**src/rtl/wash_program_sequencer_pkg.sv**
```systemverilog
// Shared types for the wash program sequencer: state encoding, cycle modes,
// per-mode phase durations and per-phase energy rates.
package wash_program_sequencer_pkg;

    typedef enum logic [3:0] {
        ST_IDLE  = 4'd0,
        ST_LOCK  = 4'd1,
        ST_FILL  = 4'd2,
        ST_HEAT  = 4'd3,
        ST_WASH  = 4'd4,
        ST_RINSE = 4'd5,
        ST_SPIN  = 4'd6,
        ST_DONE  = 4'd7,
        ST_FAULT = 4'd8
    } state_e;

    typedef enum logic [1:0] {
        MODE_NORMAL   = 2'b00,
        MODE_QUICK    = 2'b01,
        MODE_HEAVY    = 2'b10,
        MODE_DELICATE = 2'b11
    } mode_e;

    typedef struct packed {
        logic [7:0] wash;
        logic [7:0] rinse;
        logic [7:0] spin;
    } durations_t;

    localparam logic [2:0] RATE_FILL  = 3'd1;
    localparam logic [2:0] RATE_HEAT  = 3'd4;
    localparam logic [2:0] RATE_WASH  = 3'd2;
    localparam logic [2:0] RATE_RINSE = 3'd1;
    localparam logic [2:0] RATE_SPIN  = 3'd3;

    function automatic durations_t mode_durations(input mode_e m);
        durations_t d;
        case (m)
            MODE_QUICK:    d = '{wash: 8'd20, rinse: 8'd10, spin: 8'd15};
            MODE_HEAVY:    d = '{wash: 8'd60, rinse: 8'd30, spin: 8'd40};
            MODE_DELICATE: d = '{wash: 8'd30, rinse: 8'd20, spin: 8'd10};
            default:       d = '{wash: 8'd40, rinse: 8'd20, spin: 8'd30};
        endcase
        return d;
    endfunction

    function automatic logic [2:0] energy_rate(input state_e s);
        case (s)
            ST_FILL:  return RATE_FILL;
            ST_HEAT:  return RATE_HEAT;
            ST_WASH:  return RATE_WASH;
            ST_RINSE: return RATE_RINSE;
            ST_SPIN:  return RATE_SPIN;
            default:  return 3'd0;
        endcase
    endfunction

endpackage

```
**src/rtl/wash_program_sequencer_phase_timer.sv**
```systemverilog
// Loadable down-counter: load wins over decrement, holds when dec is low,
// and flags expiry once the count reaches zero.
module phase_timer #(
    parameter int W = 8
) (
    input  logic         clk,
    input  logic         reset,
    input  logic         load,
    input  logic [W-1:0] load_val,
    input  logic         dec,
    output logic         expired
);

    logic [W-1:0] count_q, count_d;

    always_comb begin
        count_d = count_q;
        if (load)
            count_d = load_val;
        else if (dec && count_q != '0)
            count_d = count_q - 1'b1;
    end

    always_ff @(posedge clk) begin
        if (reset) count_q <= '0;
        else       count_q <= count_d;
    end

    assign expired = (count_q == '0);

endmodule

```
**src/rtl/wash_program_sequencer.sv**
```systemverilog
// Wash program sequencer: lock, fill, heat, wash, N rinses, spin, with
// pause/door freeze, fill/heat timeout and a saturating energy total.
module wash_program_sequencer
    import wash_program_sequencer_pkg::*;
#(
    parameter int CNT_W     = 8,
    parameter int ENERGY_W  = 12,
    parameter int MAX_RINSE = 3,
    parameter int TIMEOUT   = 200
) (
    input  logic                clk,
    input  logic                reset,
    input  logic                start,
    input  logic                pause,
    input  logic                enable_lock,
    input  logic                water_ready,
    input  logic                temp_ready,
    input  logic                sense_ok,
    input  logic [1:0]          cycle_mode,
    input  logic [1:0]          rinse_count,
    output logic                fill_valve,
    output logic                heater_on,
    output logic                wash_enable,
    output logic                rinse_enable,
    output logic                spin_enable,
    output logic                busy,
    output logic                complete,
    output logic                fault,
    output logic [3:0]          phase,
    output logic [ENERGY_W-1:0] energy_consumed
);

    state_e              state_q, state_d;
    mode_e               mode_q, mode_d;
    logic [1:0]          rinse_q, rinse_d;
    logic [ENERGY_W-1:0] energy_q, energy_d;
    logic [ENERGY_W:0]   energy_sum;

    logic             tmr_load, tmr_dec, tmr_expired;
    logic [CNT_W-1:0] tmr_val;
    logic             active, hold;
    durations_t       dur;

    phase_timer #(.W(CNT_W)) u_timer (
        .clk      (clk),
        .reset    (reset),
        .load     (tmr_load),
        .load_val (tmr_val),
        .dec      (tmr_dec),
        .expired  (tmr_expired)
    );

    assign active = (state_q inside {ST_FILL, ST_HEAT, ST_WASH, ST_RINSE, ST_SPIN});
    assign hold   = active && (pause || !enable_lock);
    assign dur    = mode_durations(mode_q);

    assign energy_sum = {1'b0, energy_q} + (ENERGY_W+1)'(energy_rate(state_q));

    always_comb begin
        state_d  = state_q;
        mode_d   = mode_q;
        rinse_d  = rinse_q;
        energy_d = energy_q;
        tmr_load = 1'b0;
        tmr_val  = '0;
        tmr_dec  = 1'b0;

        if (active && !hold)
            energy_d = energy_sum[ENERGY_W] ? {ENERGY_W{1'b1}} : energy_sum[ENERGY_W-1:0];

        case (state_q)
            ST_IDLE: if (start) begin
                state_d  = ST_LOCK;
                mode_d   = mode_e'(cycle_mode);
                energy_d = '0;
                if (rinse_count == 2'd0)
                    rinse_d = 2'd1;
                else if (int'(rinse_count) > MAX_RINSE)
                    rinse_d = 2'(MAX_RINSE);
                else
                    rinse_d = rinse_count;
            end
            ST_LOCK: if (enable_lock) begin
                state_d  = ST_FILL;
                tmr_load = 1'b1;
                tmr_val  = CNT_W'(TIMEOUT - 1);
            end
            ST_FILL: if (!hold) begin
                if (water_ready) begin
                    state_d  = ST_HEAT;
                    tmr_load = 1'b1;
                    tmr_val  = CNT_W'(TIMEOUT - 1);
                end else if (tmr_expired) begin
                    state_d = ST_FAULT;
                end else begin
                    tmr_dec = 1'b1;
                end
            end
            ST_HEAT: if (!hold) begin
                if (temp_ready) begin
                    if (sense_ok) begin
                        state_d  = ST_WASH;
                        tmr_load = 1'b1;
                        tmr_val  = CNT_W'(int'(dur.wash) - 1);
                    end else begin
                        state_d = ST_FAULT;
                    end
                end else if (tmr_expired) begin
                    state_d = ST_FAULT;
                end else begin
                    tmr_dec = 1'b1;
                end
            end
            ST_WASH: if (!hold) begin
                if (tmr_expired) begin
                    state_d  = ST_RINSE;
                    tmr_load = 1'b1;
                    tmr_val  = CNT_W'(int'(dur.rinse) - 1);
                end else begin
                    tmr_dec = 1'b1;
                end
            end
            // rinse_q counts the passes still owed, including the current one
            ST_RINSE: if (!hold) begin
                if (tmr_expired) begin
                    tmr_load = 1'b1;
                    if (rinse_q <= 2'd1) begin
                        state_d = ST_SPIN;
                        rinse_d = 2'd0;
                        tmr_val = CNT_W'(int'(dur.spin) - 1);
                    end else begin
                        rinse_d = rinse_q - 2'd1;
                        tmr_val = CNT_W'(int'(dur.rinse) - 1);
                    end
                end else begin
                    tmr_dec = 1'b1;
                end
            end
            ST_SPIN: if (!hold) begin
                if (tmr_expired) state_d = ST_DONE;
                else             tmr_dec = 1'b1;
            end
            ST_DONE: if (!start) state_d = ST_IDLE;
            default: state_d = state_q;
        endcase
    end

    always_ff @(posedge clk) begin
        if (reset) begin
            state_q  <= ST_IDLE;
            mode_q   <= MODE_NORMAL;
            rinse_q  <= '0;
            energy_q <= '0;
        end else begin
            state_q  <= state_d;
            mode_q   <= mode_d;
            rinse_q  <= rinse_d;
            energy_q <= energy_d;
        end
    end

    // Actuators decode the registered state and drop at once while frozen
    assign fill_valve      = (state_q == ST_FILL)  && !hold;
    assign heater_on       = (state_q == ST_HEAT)  && !hold;
    assign wash_enable     = (state_q == ST_WASH)  && !hold;
    assign rinse_enable    = (state_q == ST_RINSE) && !hold;
    assign spin_enable     = (state_q == ST_SPIN)  && !hold;
    assign busy            = active || (state_q == ST_LOCK);
    assign complete        = (state_q == ST_DONE);
    assign fault           = (state_q == ST_FAULT);
    assign phase           = state_q;
    assign energy_consumed = energy_q;

endmodule

```
**config.mk**
```make
export PLATFORM = asap7
export DESIGN_NAME = wash_program_sequencer
export DESIGN_NICKNAME = d
export VERILOG_FILES = /design/src/rtl/wash_program_sequencer_pkg.sv /design/src/rtl/wash_program_sequencer_phase_timer.sv /design/src/rtl/wash_program_sequencer.sv
export SDC_FILE = /design/constraint.sdc
export NUM_CORES = 1
export LEC_CHECK = 0
export BUFFER_PORTS_ARGS = -buffer_cell BUFx2_ASAP7_75t_R
export CAP_MARGIN = 30
export CORE_ASPECT_RATIO = 1.75
export CORE_UTILIZATION = 59
export CORNER = BC
export CTS_CLUSTER_DIAMETER = 50
export DETAILED_ROUTE_END_ITERATION = 8
export GPL_TIMING_DRIVEN = 0
export PLACE_DENSITY_LB_ADDON = 0.25
export SYNTH_ARGS = -nofsm -noshare
export SYNTH_HDL_FRONTEND = slang
export SYNTH_SLANG_ARGS = --single-unit
```
**constraint.sdc**
```tcl
# times in ps, capacitances in fF
create_clock -name clk -period 295 [get_ports clk]
set_input_delay 14.75 -clock clk [delete_from_list [all_inputs] [get_ports clk]]
set_output_delay 14.75 -clock clk [all_outputs]
set_load 2 [all_outputs]
```
==> results of run 1 <==
-- where the power goes --
| group | internal, uW | switching (uW) |
|---|---|---|
| Combinational | 306 | 326 |
| Clock | 16.2 | 47.4 |
| Sequential | 202 | 34.6 |
| Total | 524 | 408 |
-- registers in the layout (all words and copies together) (netlist names) --
name	count
phase	4
rinse_q	2
u_timer.count_q	8
energy_consumed	12
mode_q	2
-- logic make-up (layout without fill, tap and decap cells) --
kind of cell / after synthesis / count (layout)
AOI/OAI and AO/OA: 77 / 77
xor gates and xnor gates: 12 / 12
adders and majority gates: 2 / 2
buffers and inverters: 61 / 101
DFF: 28 / 28
and+or+nand+nor: 116 / 116
-- layer usage --
metal | vias to the layer above | global-route usage, %
M6 | 0 | 0
M7 | - | 0
M1 | 1144 | -
M5 | 0 | 4.109
M2 | 1536 | 17.89
M4 | 34 | 1.295
M3 | 145 | 24.90
-- worst register-to-register path: stages (launching register included) --
cell and delay [ps]:
DFFHQNx1_ASAP7_75t_R 45, BUFx6f_ASAP7_75t_R 18, INVx1_ASAP7_75t_R 11, BUFx2_ASAP7_75t_R 25, AND2x2_ASAP7_75t_R 24, OA211x2_ASAP7_75t_R 22
FAx1_ASAP7_75t_R 21, MAJx2_ASAP7_75t_R 29, OR4x1_ASAP7_75t_R 28, XNOR2x2_ASAP7_75t_R 22, AO21x1_ASAP7_75t_R 13
-- area by class of cell --
class                   instances  area share (%)
repair buffers                 36           6.524
flip-flops and latches         28           20.30
multi-input cells             207           57.38
plain buffers                  25           5.618
inverters                      36           4.096
well taps                      74           5.364
clock inverters                 1          0.1812
clock buffers                   3          0.5437
-- layout by cell type, fill, tap and decap left out, types with 5 or more instances in the layout --
cell type              n
AND2x2_ASAP7_75t_R    21
AND3x1_ASAP7_75t_R    12
AND4x1_ASAP7_75t_R     9
AND5x1_ASAP7_75t_R     6
AO21x1_ASAP7_75t_R    14
AO32x1_ASAP7_75t_R    11
AOI211x1_ASAP7_75t_R   5
BUFx2_ASAP7_75t_R     56
BUFx6f_ASAP7_75t_R     5
DFFHQNx1_ASAP7_75t_R  28
INVx1_ASAP7_75t_R     34
NAND2x1_ASAP7_75t_R   14
NOR2x1_ASAP7_75t_R     8
OA211x2_ASAP7_75t_R   14
OA21x2_ASAP7_75t_R    13
OR2x2_ASAP7_75t_R      8
OR3x1_ASAP7_75t_R     18
OR4x1_ASAP7_75t_R     11
XNOR2x2_ASAP7_75t_R   10
-- repair_timing --
item,4_1_cts,5_1_grt
endpoints found under the setup margin,0,0
hold buffers,2,0
hold endpoints to repair,2,0
-- worst paths after layout --
check                                          from                   to  slack, ps  depth (start not counted)
worst max-delay path                       phase[1]  energy_consumed[10]         31                         10
worst min-delay path                          reset             phase[0]          2                          3
worst max register to register             phase[1]  energy_consumed[10]         31                         10
worst min register to register  energy_consumed[11]  energy_consumed[11]         41                          1
-- through the flow --
stage	hold WS, ps	setup slack [ps]
floorplan	28.86	47.04
global placement	34.45	35.39
detailed placement	35.15	34.62
CTS	0.07278	33.13
global route	1.041	25.32
finish	1.702	31.46
==> run_summary.xml, run 1 <==
<?xml version="1.0" encoding="UTF-8"?>
<metrics>
  <group name="sta">
    <metric name="fin_skew" unit="ps">4.418</metric>
    <metric name="tns" unit="ps">0</metric>
    <metric name="unrepaired_setup_endpoints_after_global_routing" unit="">false</metric>
    <metric name="period_share" unit="%">89.34</metric>
    <metric name="clock_period_minus_final_worst_setup_slack" unit="ps">263.5</metric>
    <metric name="max_clock_freq" unit="GHz">3.794</metric>
    <metric name="final-setup-viol-count" unit="">0</metric>
    <metric name="timing.final.max_slew_violations" unit="">0</metric>
    <metric name="relative_max_transition_margin" unit="%">80.41</metric>
    <metric name="finalHoldViolCount" unit="">0</metric>
    <metric name="worstMarginPinSlew" unit="ps">62.69</metric>
  </group>
  <group name="route">
    <metric name="drt-pass1-iter-count" unit="">2</metric>
    <metric name="post_drt_via_cell_ratio" unit="">6.973</metric>
    <metric name="route.detailed.wl_per_inst" unit="microns">1.888</metric>
    <metric name="postRouteAntennaNets" unit="">0</metric>
    <metric name="detailroute.wirelength.m4" unit="microns">51</metric>
    <metric name="detail_route.wirelength.m2" unit="microns">229</metric>
    <metric name="routed-via-count" unit="">2859</metric>
    <metric name="detailedRoute.firstIterationViolations" unit="">83</metric>
    <metric name="detail_route.drc_violations" unit="">0</metric>
    <metric name="wl" unit="microns">774</metric>
    <metric name="m3WireLength" unit="microns">456</metric>
    <metric name="top_signal_layer_used" unit="">M5</metric>
  </group>
  <group name="yosys">
    <metric name="synth-warning-count" unit="">1</metric>
    <metric name="synthDistinctLibCells" unit="">40</metric>
    <metric name="synth_top_flop_cell" unit="">DFFHQNx1_ASAP7_75t_R</metric>
    <metric name="synth_comb_area_leader" unit="">simple AND/OR/NAND/NOR gates</metric>
    <metric name="synth.top_cells.by_area" unit="">DFFHQNx1_ASAP7_75t_R (23%), AND2x2_ASAP7_75t_R (5.2%), OA211x2_ASAP7_75t_R (4.6%), XNOR2x2_ASAP7_75t_R (4.6%), OR3x1_ASAP7_75t_R (4.5%)</metric>
    <metric name="postSynthAreaPerCell" unit="sq um">0.1188</metric>
    <metric name="synth_compound_gate_area_share" unit="%">27.66</metric>
    <metric name="synth_xor_xnor_area_share" unit="%">5.475</metric>
    <metric name="synth.most_common_cell" unit="">INVx1_ASAP7_75t_R</metric>
    <metric name="synth_simple_gate_area_share" unit="%">31.56</metric>
    <metric name="ys_seq_area_share" unit="%">23.23</metric>
    <metric name="synth_area_leader_cell" unit="">DFFHQNx1_ASAP7_75t_R</metric>
    <metric name="syn_inst" unit="">296</metric>
    <metric name="synth_fp_nets" unit="">309</metric>
    <metric name="synth_async_sr_flop_share" unit="%">0</metric>
    <metric name="flip_flop_and_latch_count_after_synthesis" unit="">28</metric>
    <metric name="netlist_top_cells_count" unit="">INVx1_ASAP7_75t_R (34), DFFHQNx1_ASAP7_75t_R (28), AND2x2_ASAP7_75t_R (21)</metric>
    <metric name="post_synth_instance_area" unit="sq um">35.15</metric>
    <metric name="synthAdderAreaFrac" unit="%">0.9540</metric>
    <metric name="synth_top_area_share" unit="%">23.23</metric>
  </group>
  <group name="grt">
    <metric name="grt_pass1_vias" unit="">2806</metric>
    <metric name="grt_max_degree" unit="">17</metric>
    <metric name="overflow" unit="">0</metric>
    <metric name="wire_length_of_the_first_global_routing_pass" unit="microns">1233</metric>
    <metric name="grt_util_all_layers" unit="%">10.17</metric>
  </group>
  <group name="setup_path">
    <metric name="worstPathCellList" unit="">BUFx6f &gt; INVx1 &gt; BUFx2 &gt; AND2x2 &gt; OA211x2 &gt; FAx1 &gt; MAJx2 &gt; OR4x1 &gt; XNOR2x2 &gt; AO21x1</metric>
    <metric name="critPathBufInv" unit="">3</metric>
    <metric name="timing.critical_path.slowest_stage_cell" unit="">DFFHQNx1_ASAP7_75t_R</metric>
    <metric name="timing_worst_setup_path_type" unit="">flip-flop to flip-flop</metric>
    <metric name="cp-end-kind" unit="">flip-flop</metric>
    <metric name="crit_path_max_delay_family" unit="">buffers and inverters</metric>
    <metric name="timing.critical_path.fanout_max" unit="">10</metric>
    <metric name="setup.worst_path.start_class" unit="">flip-flop</metric>
    <metric name="critPathArrivalTime" unit="ps">297</metric>
    <metric name="critPathMaxStageDelay" unit="ps">45</metric>
    <metric name="crit_required" unit="ps">329</metric>
  </group>
  <group name="floorplan">
    <metric name="initial_core_util" unit="%">60.90</metric>
    <metric name="core_area" unit="sq um">57.72</metric>
    <metric name="die-width" unit="microns">7.834</metric>
    <metric name="die_height" unit="microns">12.21</metric>
    <metric name="die-area" unit="sq um">95.65</metric>
    <metric name="rows" unit="">37</metric>
    <metric name="design.portCount" unit="">36</metric>
  </group>
  <group name="placement">
    <metric name="placed_cells_incl_taps" unit="">404</metric>
    <metric name="port_buffers" unit="">34</metric>
    <metric name="place_area" unit="sq um">39.79</metric>
    <metric name="place.gp.congestion" unit="">0.5488</metric>
    <metric name="detailed_place_hpwl" unit="microns">609.3</metric>
  </group>
  <group name="clocking">
    <metric name="clk_transition_reported_paths" unit="ps">36</metric>
    <metric name="clock_latency" unit="ps">41</metric>
    <metric name="numCtsBuffers" unit="">3</metric>
    <metric name="cts-htree-levels" unit="">1</metric>
    <metric name="clk_path_buf_depth" unit="">2</metric>
    <metric name="cts.repair.resized" unit="">0</metric>
    <metric name="clock-root-buffer" unit="">BUFx2_ASAP7_75t_R</metric>
    <metric name="numClockSinks" unit="">28</metric>
    <metric name="tritoncts" unit="">done</metric>
    <metric name="number_of_buffers_inserted_by_post_cts_setup_repair" unit="">0</metric>
  </group>
  <group name="layout">
    <metric name="filler_cell_count" unit="">348</metric>
    <metric name="multi_input_comb_area" unit="sq um">23.08</metric>
    <metric name="final_layout_size_suffix_gt1_share" unit="%">43.15</metric>
    <metric name="instances_no_fill" unit="">410</metric>
    <metric name="seqCellArea" unit="sq um">8.165</metric>
    <metric name="utilization" unit="%">69.69</metric>
    <metric name="number_of_nets_in_the_layout" unit="">350</metric>
    <metric name="diodes" unit="">0</metric>
    <metric name="final_cell_area" unit="sq um">40.23</metric>
    <metric name="flow.area_growth_from_synthesis" unit="%">14.44</metric>
  </group>
  <group name="power_and_ir_drop">
    <metric name="power_leakage" unit="uW">0.02692</metric>
    <metric name="total_power" unit="uW">932.9</metric>
    <metric name="power_per_cell_area" unit="nW/um^2">23190</metric>
    <metric name="power.ir.vdd_worst" unit="uV">11210</metric>
  </group>
  <group name="worst_hold_path">
    <metric name="timing.hold.worst.class" unit="">primary input to flip-flop</metric>
  </group>
  <group name="outcome">
    <metric name="status" unit="">finished, final reports clean</metric>
  </group>
  <group name="flow_run">
    <metric name="maxCapViolations" unit="">0</metric>
  </group>
</metrics>
No activity file was read; power rests on OpenSTA's default activity.
==> run 2, diff against run 1 <==
Settings changed: CORE_MARGIN set to 2.5.
Clock period 295 ps to 262 ps, I/O delays scaled along.
==> run 2 against run 1 <==
Net effect: global-route usage decreased by 4.2 points; clock skew down 0.32 ps; combinational power grew 13%; hold slack gained 2.2 ps; design area up 0.33%; first-iteration DRC count decreased by 41%; largest power group unchanged.
==> run_summary.xml, run 2 (synthesis results as in run 1) <==
<?xml version="1.0" encoding="UTF-8"?>
<metrics>
  <group name="outcome">
    <metric name="status" unit="">finished, final reports clean</metric>
  </group>
  <group name="grt">
    <metric name="grt_max_degree" unit="">16</metric>
    <metric name="overflow" unit="">0</metric>
    <metric name="grt_util_all_layers" unit="%">5.928</metric>
    <metric name="grt_pass1_vias" unit="">2755</metric>
    <metric name="wire_length_of_the_first_global_routing_pass" unit="microns">1320</metric>
  </group>
  <group name="clocking">
    <metric name="number_of_buffers_inserted_by_post_cts_setup_repair" unit="">0</metric>
    <metric name="cts-htree-levels" unit="">1</metric>
    <metric name="clock_latency" unit="ps">40</metric>
    <metric name="clock-root-buffer" unit="">BUFx2_ASAP7_75t_R</metric>
    <metric name="clk_path_buf_depth" unit="">2</metric>
    <metric name="numClockSinks" unit="">28</metric>
    <metric name="numCtsBuffers" unit="">3</metric>
    <metric name="tritoncts" unit="">done</metric>
    <metric name="clk_transition_reported_paths" unit="ps">37</metric>
  </group>
  <group name="floorplan">
    <metric name="die_height" unit="microns">15.21</metric>
    <metric name="die-width" unit="microns">10.83</metric>
    <metric name="core_area" unit="sq um">57.72</metric>
    <metric name="rows" unit="">37</metric>
    <metric name="design.portCount" unit="">36</metric>
    <metric name="initial_core_util" unit="%">60.90</metric>
    <metric name="die-area" unit="sq um">164.8</metric>
  </group>
  <group name="sta">
    <metric name="timing.final.max_slew_violations" unit="">0</metric>
    <metric name="relative_max_transition_margin" unit="%">81.25</metric>
    <metric name="worstMarginPinSlew" unit="ps">60.00</metric>
    <metric name="tns" unit="ps">0</metric>
    <metric name="clock_period_minus_final_worst_setup_slack" unit="ps">256.2</metric>
    <metric name="unrepaired_setup_endpoints_after_global_routing" unit="">false</metric>
    <metric name="fin_skew" unit="ps">4.099</metric>
    <metric name="period_share" unit="%">97.77</metric>
    <metric name="finalHoldViolCount" unit="">0</metric>
    <metric name="final-setup-viol-count" unit="">0</metric>
    <metric name="final_critical_path_setup_slack" unit="ps">5.841</metric>
    <metric name="max_clock_freq" unit="GHz">3.904</metric>
  </group>
  <group name="worst_hold_path">
    <metric name="timing.hold.worst.class" unit="">primary input to flip-flop</metric>
    <metric name="hp-start" unit="">cycle_mode[0]</metric>
  </group>
  <group name="route">
    <metric name="route.detailed.wl_per_inst" unit="microns">2.005</metric>
    <metric name="routed-via-count" unit="">2949</metric>
    <metric name="post_drt_via_cell_ratio" unit="">7.175</metric>
    <metric name="drt-pass1-iter-count" unit="">4</metric>
    <metric name="postRouteAntennaNets" unit="">0</metric>
    <metric name="detail_route.drc_violations" unit="">0</metric>
    <metric name="detailedRoute.firstIterationViolations" unit="">49</metric>
    <metric name="wl" unit="microns">824</metric>
  </group>
  <group name="setup_path">
    <metric name="crit_path_max_delay_family" unit="">simple AND/OR/NAND/NOR gates</metric>
    <metric name="timing.critical_path.fanout_max" unit="">10</metric>
    <metric name="cp-end-kind" unit="">flip-flop</metric>
    <metric name="critPathMaxStageDelay" unit="ps">44</metric>
    <metric name="rr_startpoint" unit="">phase[1]</metric>
    <metric name="timing.critical_path.slowest_stage_cell" unit="">DFFHQNx1_ASAP7_75t_R</metric>
    <metric name="crit_required" unit="ps">293</metric>
    <metric name="timing_worst_setup_path_type" unit="">flip-flop to flip-flop</metric>
    <metric name="setup.worst_path.start_class" unit="">flip-flop</metric>
    <metric name="critPathArrivalTime" unit="ps">287</metric>
    <metric name="critical_path_origin" unit="">phase[1]</metric>
    <metric name="critPathBufInv" unit="">3</metric>
    <metric name="worstPathCellList" unit="">BUFx6f &gt; INVx1 &gt; BUFx3 &gt; AND2x2 &gt; OA211x2 &gt; FAx1 &gt; MAJx2 &gt; OR4x1 &gt; XNOR2x2 &gt; AO21x1</metric>
  </group>
  <group name="layout">
    <metric name="layout.cells.most_common_list" unit="">BUFx2_ASAP7_75t_R (56), INVx1_ASAP7_75t_R (34), DFFHQNx1_ASAP7_75t_R (28), AND2x2_ASAP7_75t_R (21), OR3x1_ASAP7_75t_R (18)</metric>
    <metric name="filler_cell_count" unit="">344</metric>
    <metric name="final_cell_area" unit="sq um">40.36</metric>
    <metric name="flow.area_growth_from_synthesis" unit="%">14.81</metric>
    <metric name="final_common_cell" unit="">BUFx2_ASAP7_75t_R</metric>
    <metric name="number_of_nets_in_the_layout" unit="">351</metric>
    <metric name="largest_register_ffs" unit="">12</metric>
    <metric name="diodes" unit="">0</metric>
    <metric name="final_layout_size_suffix_gt1_share" unit="%">43.32</metric>
  </group>
  <group name="flow_run">
    <metric name="maxCapViolations" unit="">0</metric>
  </group>
  <group name="placement">
    <metric name="detailed_place_hpwl" unit="microns">664.9</metric>
    <metric name="port_buffers" unit="">34</metric>
    <metric name="place.gp.congestion" unit="">0.5325</metric>
    <metric name="place_area" unit="sq um">39.79</metric>
    <metric name="dp_slack" unit="ps">2.134</metric>
  </group>
  <group name="power_and_ir_drop">
    <metric name="power_per_cell_area" unit="nW/um^2">26230</metric>
    <metric name="power.ir.vdd_worst" unit="uV">10870</metric>
    <metric name="power_leakage" unit="uW">0.02703</metric>
  </group>
</metrics>
run 2: final timing paths:
kind,end,slack [ps],cells after the start
worst max-delay path,energy_consumed[10],6,10
worst min-delay path,mode_q[0],4,4
worst max register to register,energy_consumed[10],6,10
worst min register to register,energy_consumed[11],41,1
run 2: area by class of cell:
cell class	count	area (sq um)	share of cell area [%]
Buffer	25	2.274	5.636
Clock buffer	4	0.3353	0.8309
Inverter	36	1.648	4.082
Multi-Input combinational cell	207	23.08	57.19
Sequential cell	28	8.165	20.23
Tap cell	74	2.158	5.347
Timing Repair Buffer	37	2.697	6.684
run 2: worst register-to-register path: cells and delay by family, from the launching register on:
kind,cells,stage delay (ps)
DFF,1,44
adders and majority gates,2,47
AOI/OAI and AO/OA,2,36
buffers and inverters,3,48
xor gates and xnor gates,1,22
and+or+nand+nor,2,51
run 2: per-layer routing:
metal | up-vias | wire length, microns | global-route usage [%] | share of wire, %
M7 | - | 0 | 0 | 0
M6 | 0 | 0 | 0 | 0
M5 | 0 | 36 | 1.813 | 4.4
M4 | 35 | 56 | 0.8072 | 6.8
M3 | 190 | 472 | 14.80 | 57
M2 | 1578 | 258 | 10.71 | 31
M1 | 1146 | - | - | -
run 2: metrics by stage:
step / hold WS (ps) / utilization [%] / power (uW) / instances
CTS: 3.659 / 69.89 / 1053 / 411
global placement: 32.71 / 68.93 / 973.7 / 404
finish: 3.853 / 69.92 / 1059 / 411
global route: 2.311 / 69.92 / 1092 / 411
floorplan: 27.21 / - / 892.0 / 296
detailed placement: 33.43 / 68.93 / 978.6 / 404
run 2: where the power goes:
group	internal, uW	switching [uW]
sequential	228	38.5
combinational	346	370
clock	25.0	51.7
total	598	460
run 2: repair_timing:
item,4_1_cts,5_1_grt
endpoints found under the hold margin,2,0
gates resized for setup,0,1
setup endpoints to repair,0,2
hold buffers,3,0
==> run 3, diff against run 2 <==
Settings changed: CTS_BUF_LIST set to BUFx16f_ASAP7_75t_R.
==> run 3 against run 2 <==
Net effect: hold slack worse by 2.6 ps; sequential share of layout area down 0.23 points; cell count down 0.73%; maximum frequency up 0.72%; highest routed layer unchanged.
==> run_summary.xml, run 3 (synthesis results as in run 1) <==
<?xml version="1.0" encoding="UTF-8"?>
<metrics>
  <group name="placement">
    <metric name="place.gp.congestion" unit="">0.5325</metric>
    <metric name="placed_cells_incl_taps" unit="">404</metric>
    <metric name="port_buffers" unit="">34</metric>
    <metric name="detailed_place_hpwl" unit="microns">664.9</metric>
  </group>
  <group name="power_and_ir_drop">
    <metric name="power_leakage" unit="uW">0.02770</metric>
    <metric name="p_comb_share" unit="%">62.2</metric>
    <metric name="cellInternalPower" unit="uW">680.7</metric>
    <metric name="power_per_cell_area" unit="nW/um^2">28210</metric>
    <metric name="p_switching" unit="uW">471.1</metric>
    <metric name="power.ir.vdd_worst" unit="uV">11930</metric>
    <metric name="clock_power_share" unit="%">14.5</metric>
    <metric name="switching_share" unit="%">40.90</metric>
    <metric name="sequential_group_share_of_total_power" unit="%">23.3</metric>
  </group>
  <group name="sta">
    <metric name="tns" unit="ps">0</metric>
    <metric name="relative_max_transition_margin" unit="%">81.39</metric>
    <metric name="unrepaired_setup_endpoints_after_global_routing" unit="">false</metric>
    <metric name="finalHoldViolCount" unit="">0</metric>
    <metric name="timing.final.max_slew_violations" unit="">0</metric>
    <metric name="final-setup-viol-count" unit="">0</metric>
    <metric name="worstMarginPinSlew" unit="ps">59.56</metric>
    <metric name="final.hold.worst_slack" unit="ps">1.298</metric>
    <metric name="period_share" unit="%">97.07</metric>
    <metric name="clock_period_minus_final_worst_setup_slack" unit="ps">254.3</metric>
    <metric name="fin_skew" unit="ps">2.157</metric>
    <metric name="max_clock_freq" unit="GHz">3.932</metric>
  </group>
  <group name="setup_path">
    <metric name="timing.critical_path.fanout_max" unit="">10</metric>
    <metric name="worstPathCellList" unit="">BUFx6f &gt; INVx1 &gt; BUFx3 &gt; AND2x2 &gt; OA211x2 &gt; FAx1 &gt; MAJx2 &gt; OR4x1 &gt; XNOR2x2 &gt; AO21x1</metric>
    <metric name="crit_path_max_delay_family" unit="">adder cells</metric>
    <metric name="critPathBufInv" unit="">3</metric>
    <metric name="crit_required" unit="ps">283</metric>
    <metric name="cp-end-kind" unit="">flip-flop</metric>
    <metric name="timing_worst_setup_path_type" unit="">flip-flop to flip-flop</metric>
    <metric name="setup.worst_path.start_class" unit="">flip-flop</metric>
    <metric name="critPathMaxStageDelay" unit="ps">38</metric>
    <metric name="timing.critical_path.slowest_stage_cell" unit="">DFFHQNx1_ASAP7_75t_R</metric>
    <metric name="critPathArrivalTime" unit="ps">276</metric>
    <metric name="timing.reg2reg.setup_slack" unit="ps">8</metric>
  </group>
  <group name="layout">
    <metric name="instances_no_fill" unit="">408</metric>
    <metric name="multi_input_comb_area" unit="sq um">23.08</metric>
    <metric name="utilization" unit="%">70.72</metric>
    <metric name="flow.area_growth_from_synthesis" unit="%">16.14</metric>
    <metric name="final_layout_size_suffix_gt1_share" unit="%">42.81</metric>
    <metric name="number_of_nets_in_the_layout" unit="">348</metric>
    <metric name="final_common_cell" unit="">BUFx2_ASAP7_75t_R</metric>
    <metric name="seqCellArea" unit="sq um">8.165</metric>
    <metric name="diodes" unit="">0</metric>
    <metric name="layout.cells.most_common_list" unit="">BUFx2_ASAP7_75t_R (50), INVx1_ASAP7_75t_R (34), DFFHQNx1_ASAP7_75t_R (28), AND2x2_ASAP7_75t_R (21), OR3x1_ASAP7_75t_R (18)</metric>
    <metric name="largest_register_ffs" unit="">12</metric>
    <metric name="filler_cell_count" unit="">339</metric>
  </group>
  <group name="route">
    <metric name="drt-pass1-iter-count" unit="">4</metric>
    <metric name="wl" unit="microns">830</metric>
    <metric name="detail_route.drc_violations" unit="">0</metric>
    <metric name="route.detailed.wl_per_inst" unit="microns">2.034</metric>
    <metric name="detailedRoute.firstIterationViolations" unit="">60</metric>
    <metric name="postRouteAntennaNets" unit="">0</metric>
    <metric name="post_drt_via_cell_ratio" unit="">7.142</metric>
    <metric name="routed-via-count" unit="">2914</metric>
  </group>
  <group name="grt">
    <metric name="wire_length_of_the_first_global_routing_pass" unit="microns">1329</metric>
    <metric name="grt_util_all_layers" unit="%">5.965</metric>
    <metric name="grt_pass1_vias" unit="">2781</metric>
    <metric name="grt_max_degree" unit="">16</metric>
    <metric name="overflow" unit="">0</metric>
  </group>
  <group name="clocking">
    <metric name="cts_hold_repair.buffers" unit="">0</metric>
    <metric name="clock_latency" unit="ps">30</metric>
    <metric name="clk_transition_reported_paths" unit="ps">11</metric>
    <metric name="clock-root-buffer" unit="">BUFx16f_ASAP7_75t_R</metric>
    <metric name="cts.repair.resized" unit="">0</metric>
    <metric name="tritoncts" unit="">done</metric>
    <metric name="number_of_buffers_inserted_by_post_cts_setup_repair" unit="">0</metric>
    <metric name="numClockSinks" unit="">28</metric>
    <metric name="cts-htree-levels" unit="">1</metric>
    <metric name="clk_path_buf_depth" unit="">2</metric>
    <metric name="numCtsBuffers" unit="">3</metric>
  </group>
  <group name="floorplan">
    <metric name="die_height" unit="microns">15.21</metric>
    <metric name="design.portCount" unit="">36</metric>
    <metric name="rows" unit="">37</metric>
    <metric name="die-width" unit="microns">10.83</metric>
    <metric name="core_area" unit="sq um">57.72</metric>
    <metric name="die-area" unit="sq um">164.8</metric>
    <metric name="initial_core_util" unit="%">60.90</metric>
  </group>
  <group name="flow_run">
    <metric name="maxCapViolations" unit="">0</metric>
  </group>
  <group name="worst_hold_path">
    <metric name="timing.hold.worst.class" unit="">primary input to flip-flop</metric>
  </group>
  <group name="outcome">
    <metric name="status" unit="">finished, final reports clean</metric>
  </group>
</metrics>
-- run 3: per-stage QoR --
stage | instance area [sq um] | power, uW | setup WS (ps)
CTS | 40.81 | 1147 | 5.295
detailed placement | 39.79 | 978.6 | 2.134
global route | 40.82 | 1184 | 1.749
floorplan | 35.15 | 892.0 | 14.04
finish | 40.82 | 1152 | 7.669
global placement | 39.79 | 973.7 | 2.284
-- run 3: path summary, 6_finish.rpt --
| path | cells past startpoint | to | start |
|---|---|---|---|
| min reg2reg | 1 | energy_consumed[11] | energy_consumed[11] |
| max reg2reg | 10 | energy_consumed[10] | phase[1] |
| min | 2 | phase[0] | reset |
| max | 10 | energy_consumed[10] | phase[1] |
-- run 3: layout make-up --
class / instances / area share [%]
inverters: 36 / 4.036
clock inverters: 1 / 0.1429
plain buffers: 25 / 5.571
repair buffers: 34 / 6.071
well taps: 74 / 5.286
flip-flops and latches: 28 / 20.00
multi-input cells: 207 / 56.54
clock buffers: 3 / 2.357
-- run 3: metal layers --
metal | GRT usage [%] | wire, microns
M2 | 10.58 | 268
M3 | 14.98 | 479
M4 | 0.8547 | 45
M5 | 1.887 | 37
M6 | 0 | 0
M7 | 0 | 0
-- run 3: power groups by stage --
stage,clock [uW],sequential [uW],combinational [uW]
after floorplan,0,268,624
after global placement,0,272,701
after detailed placement,0,273,706
after CTS,168,268,711
after global routing,172,270,742
final,168,268,716
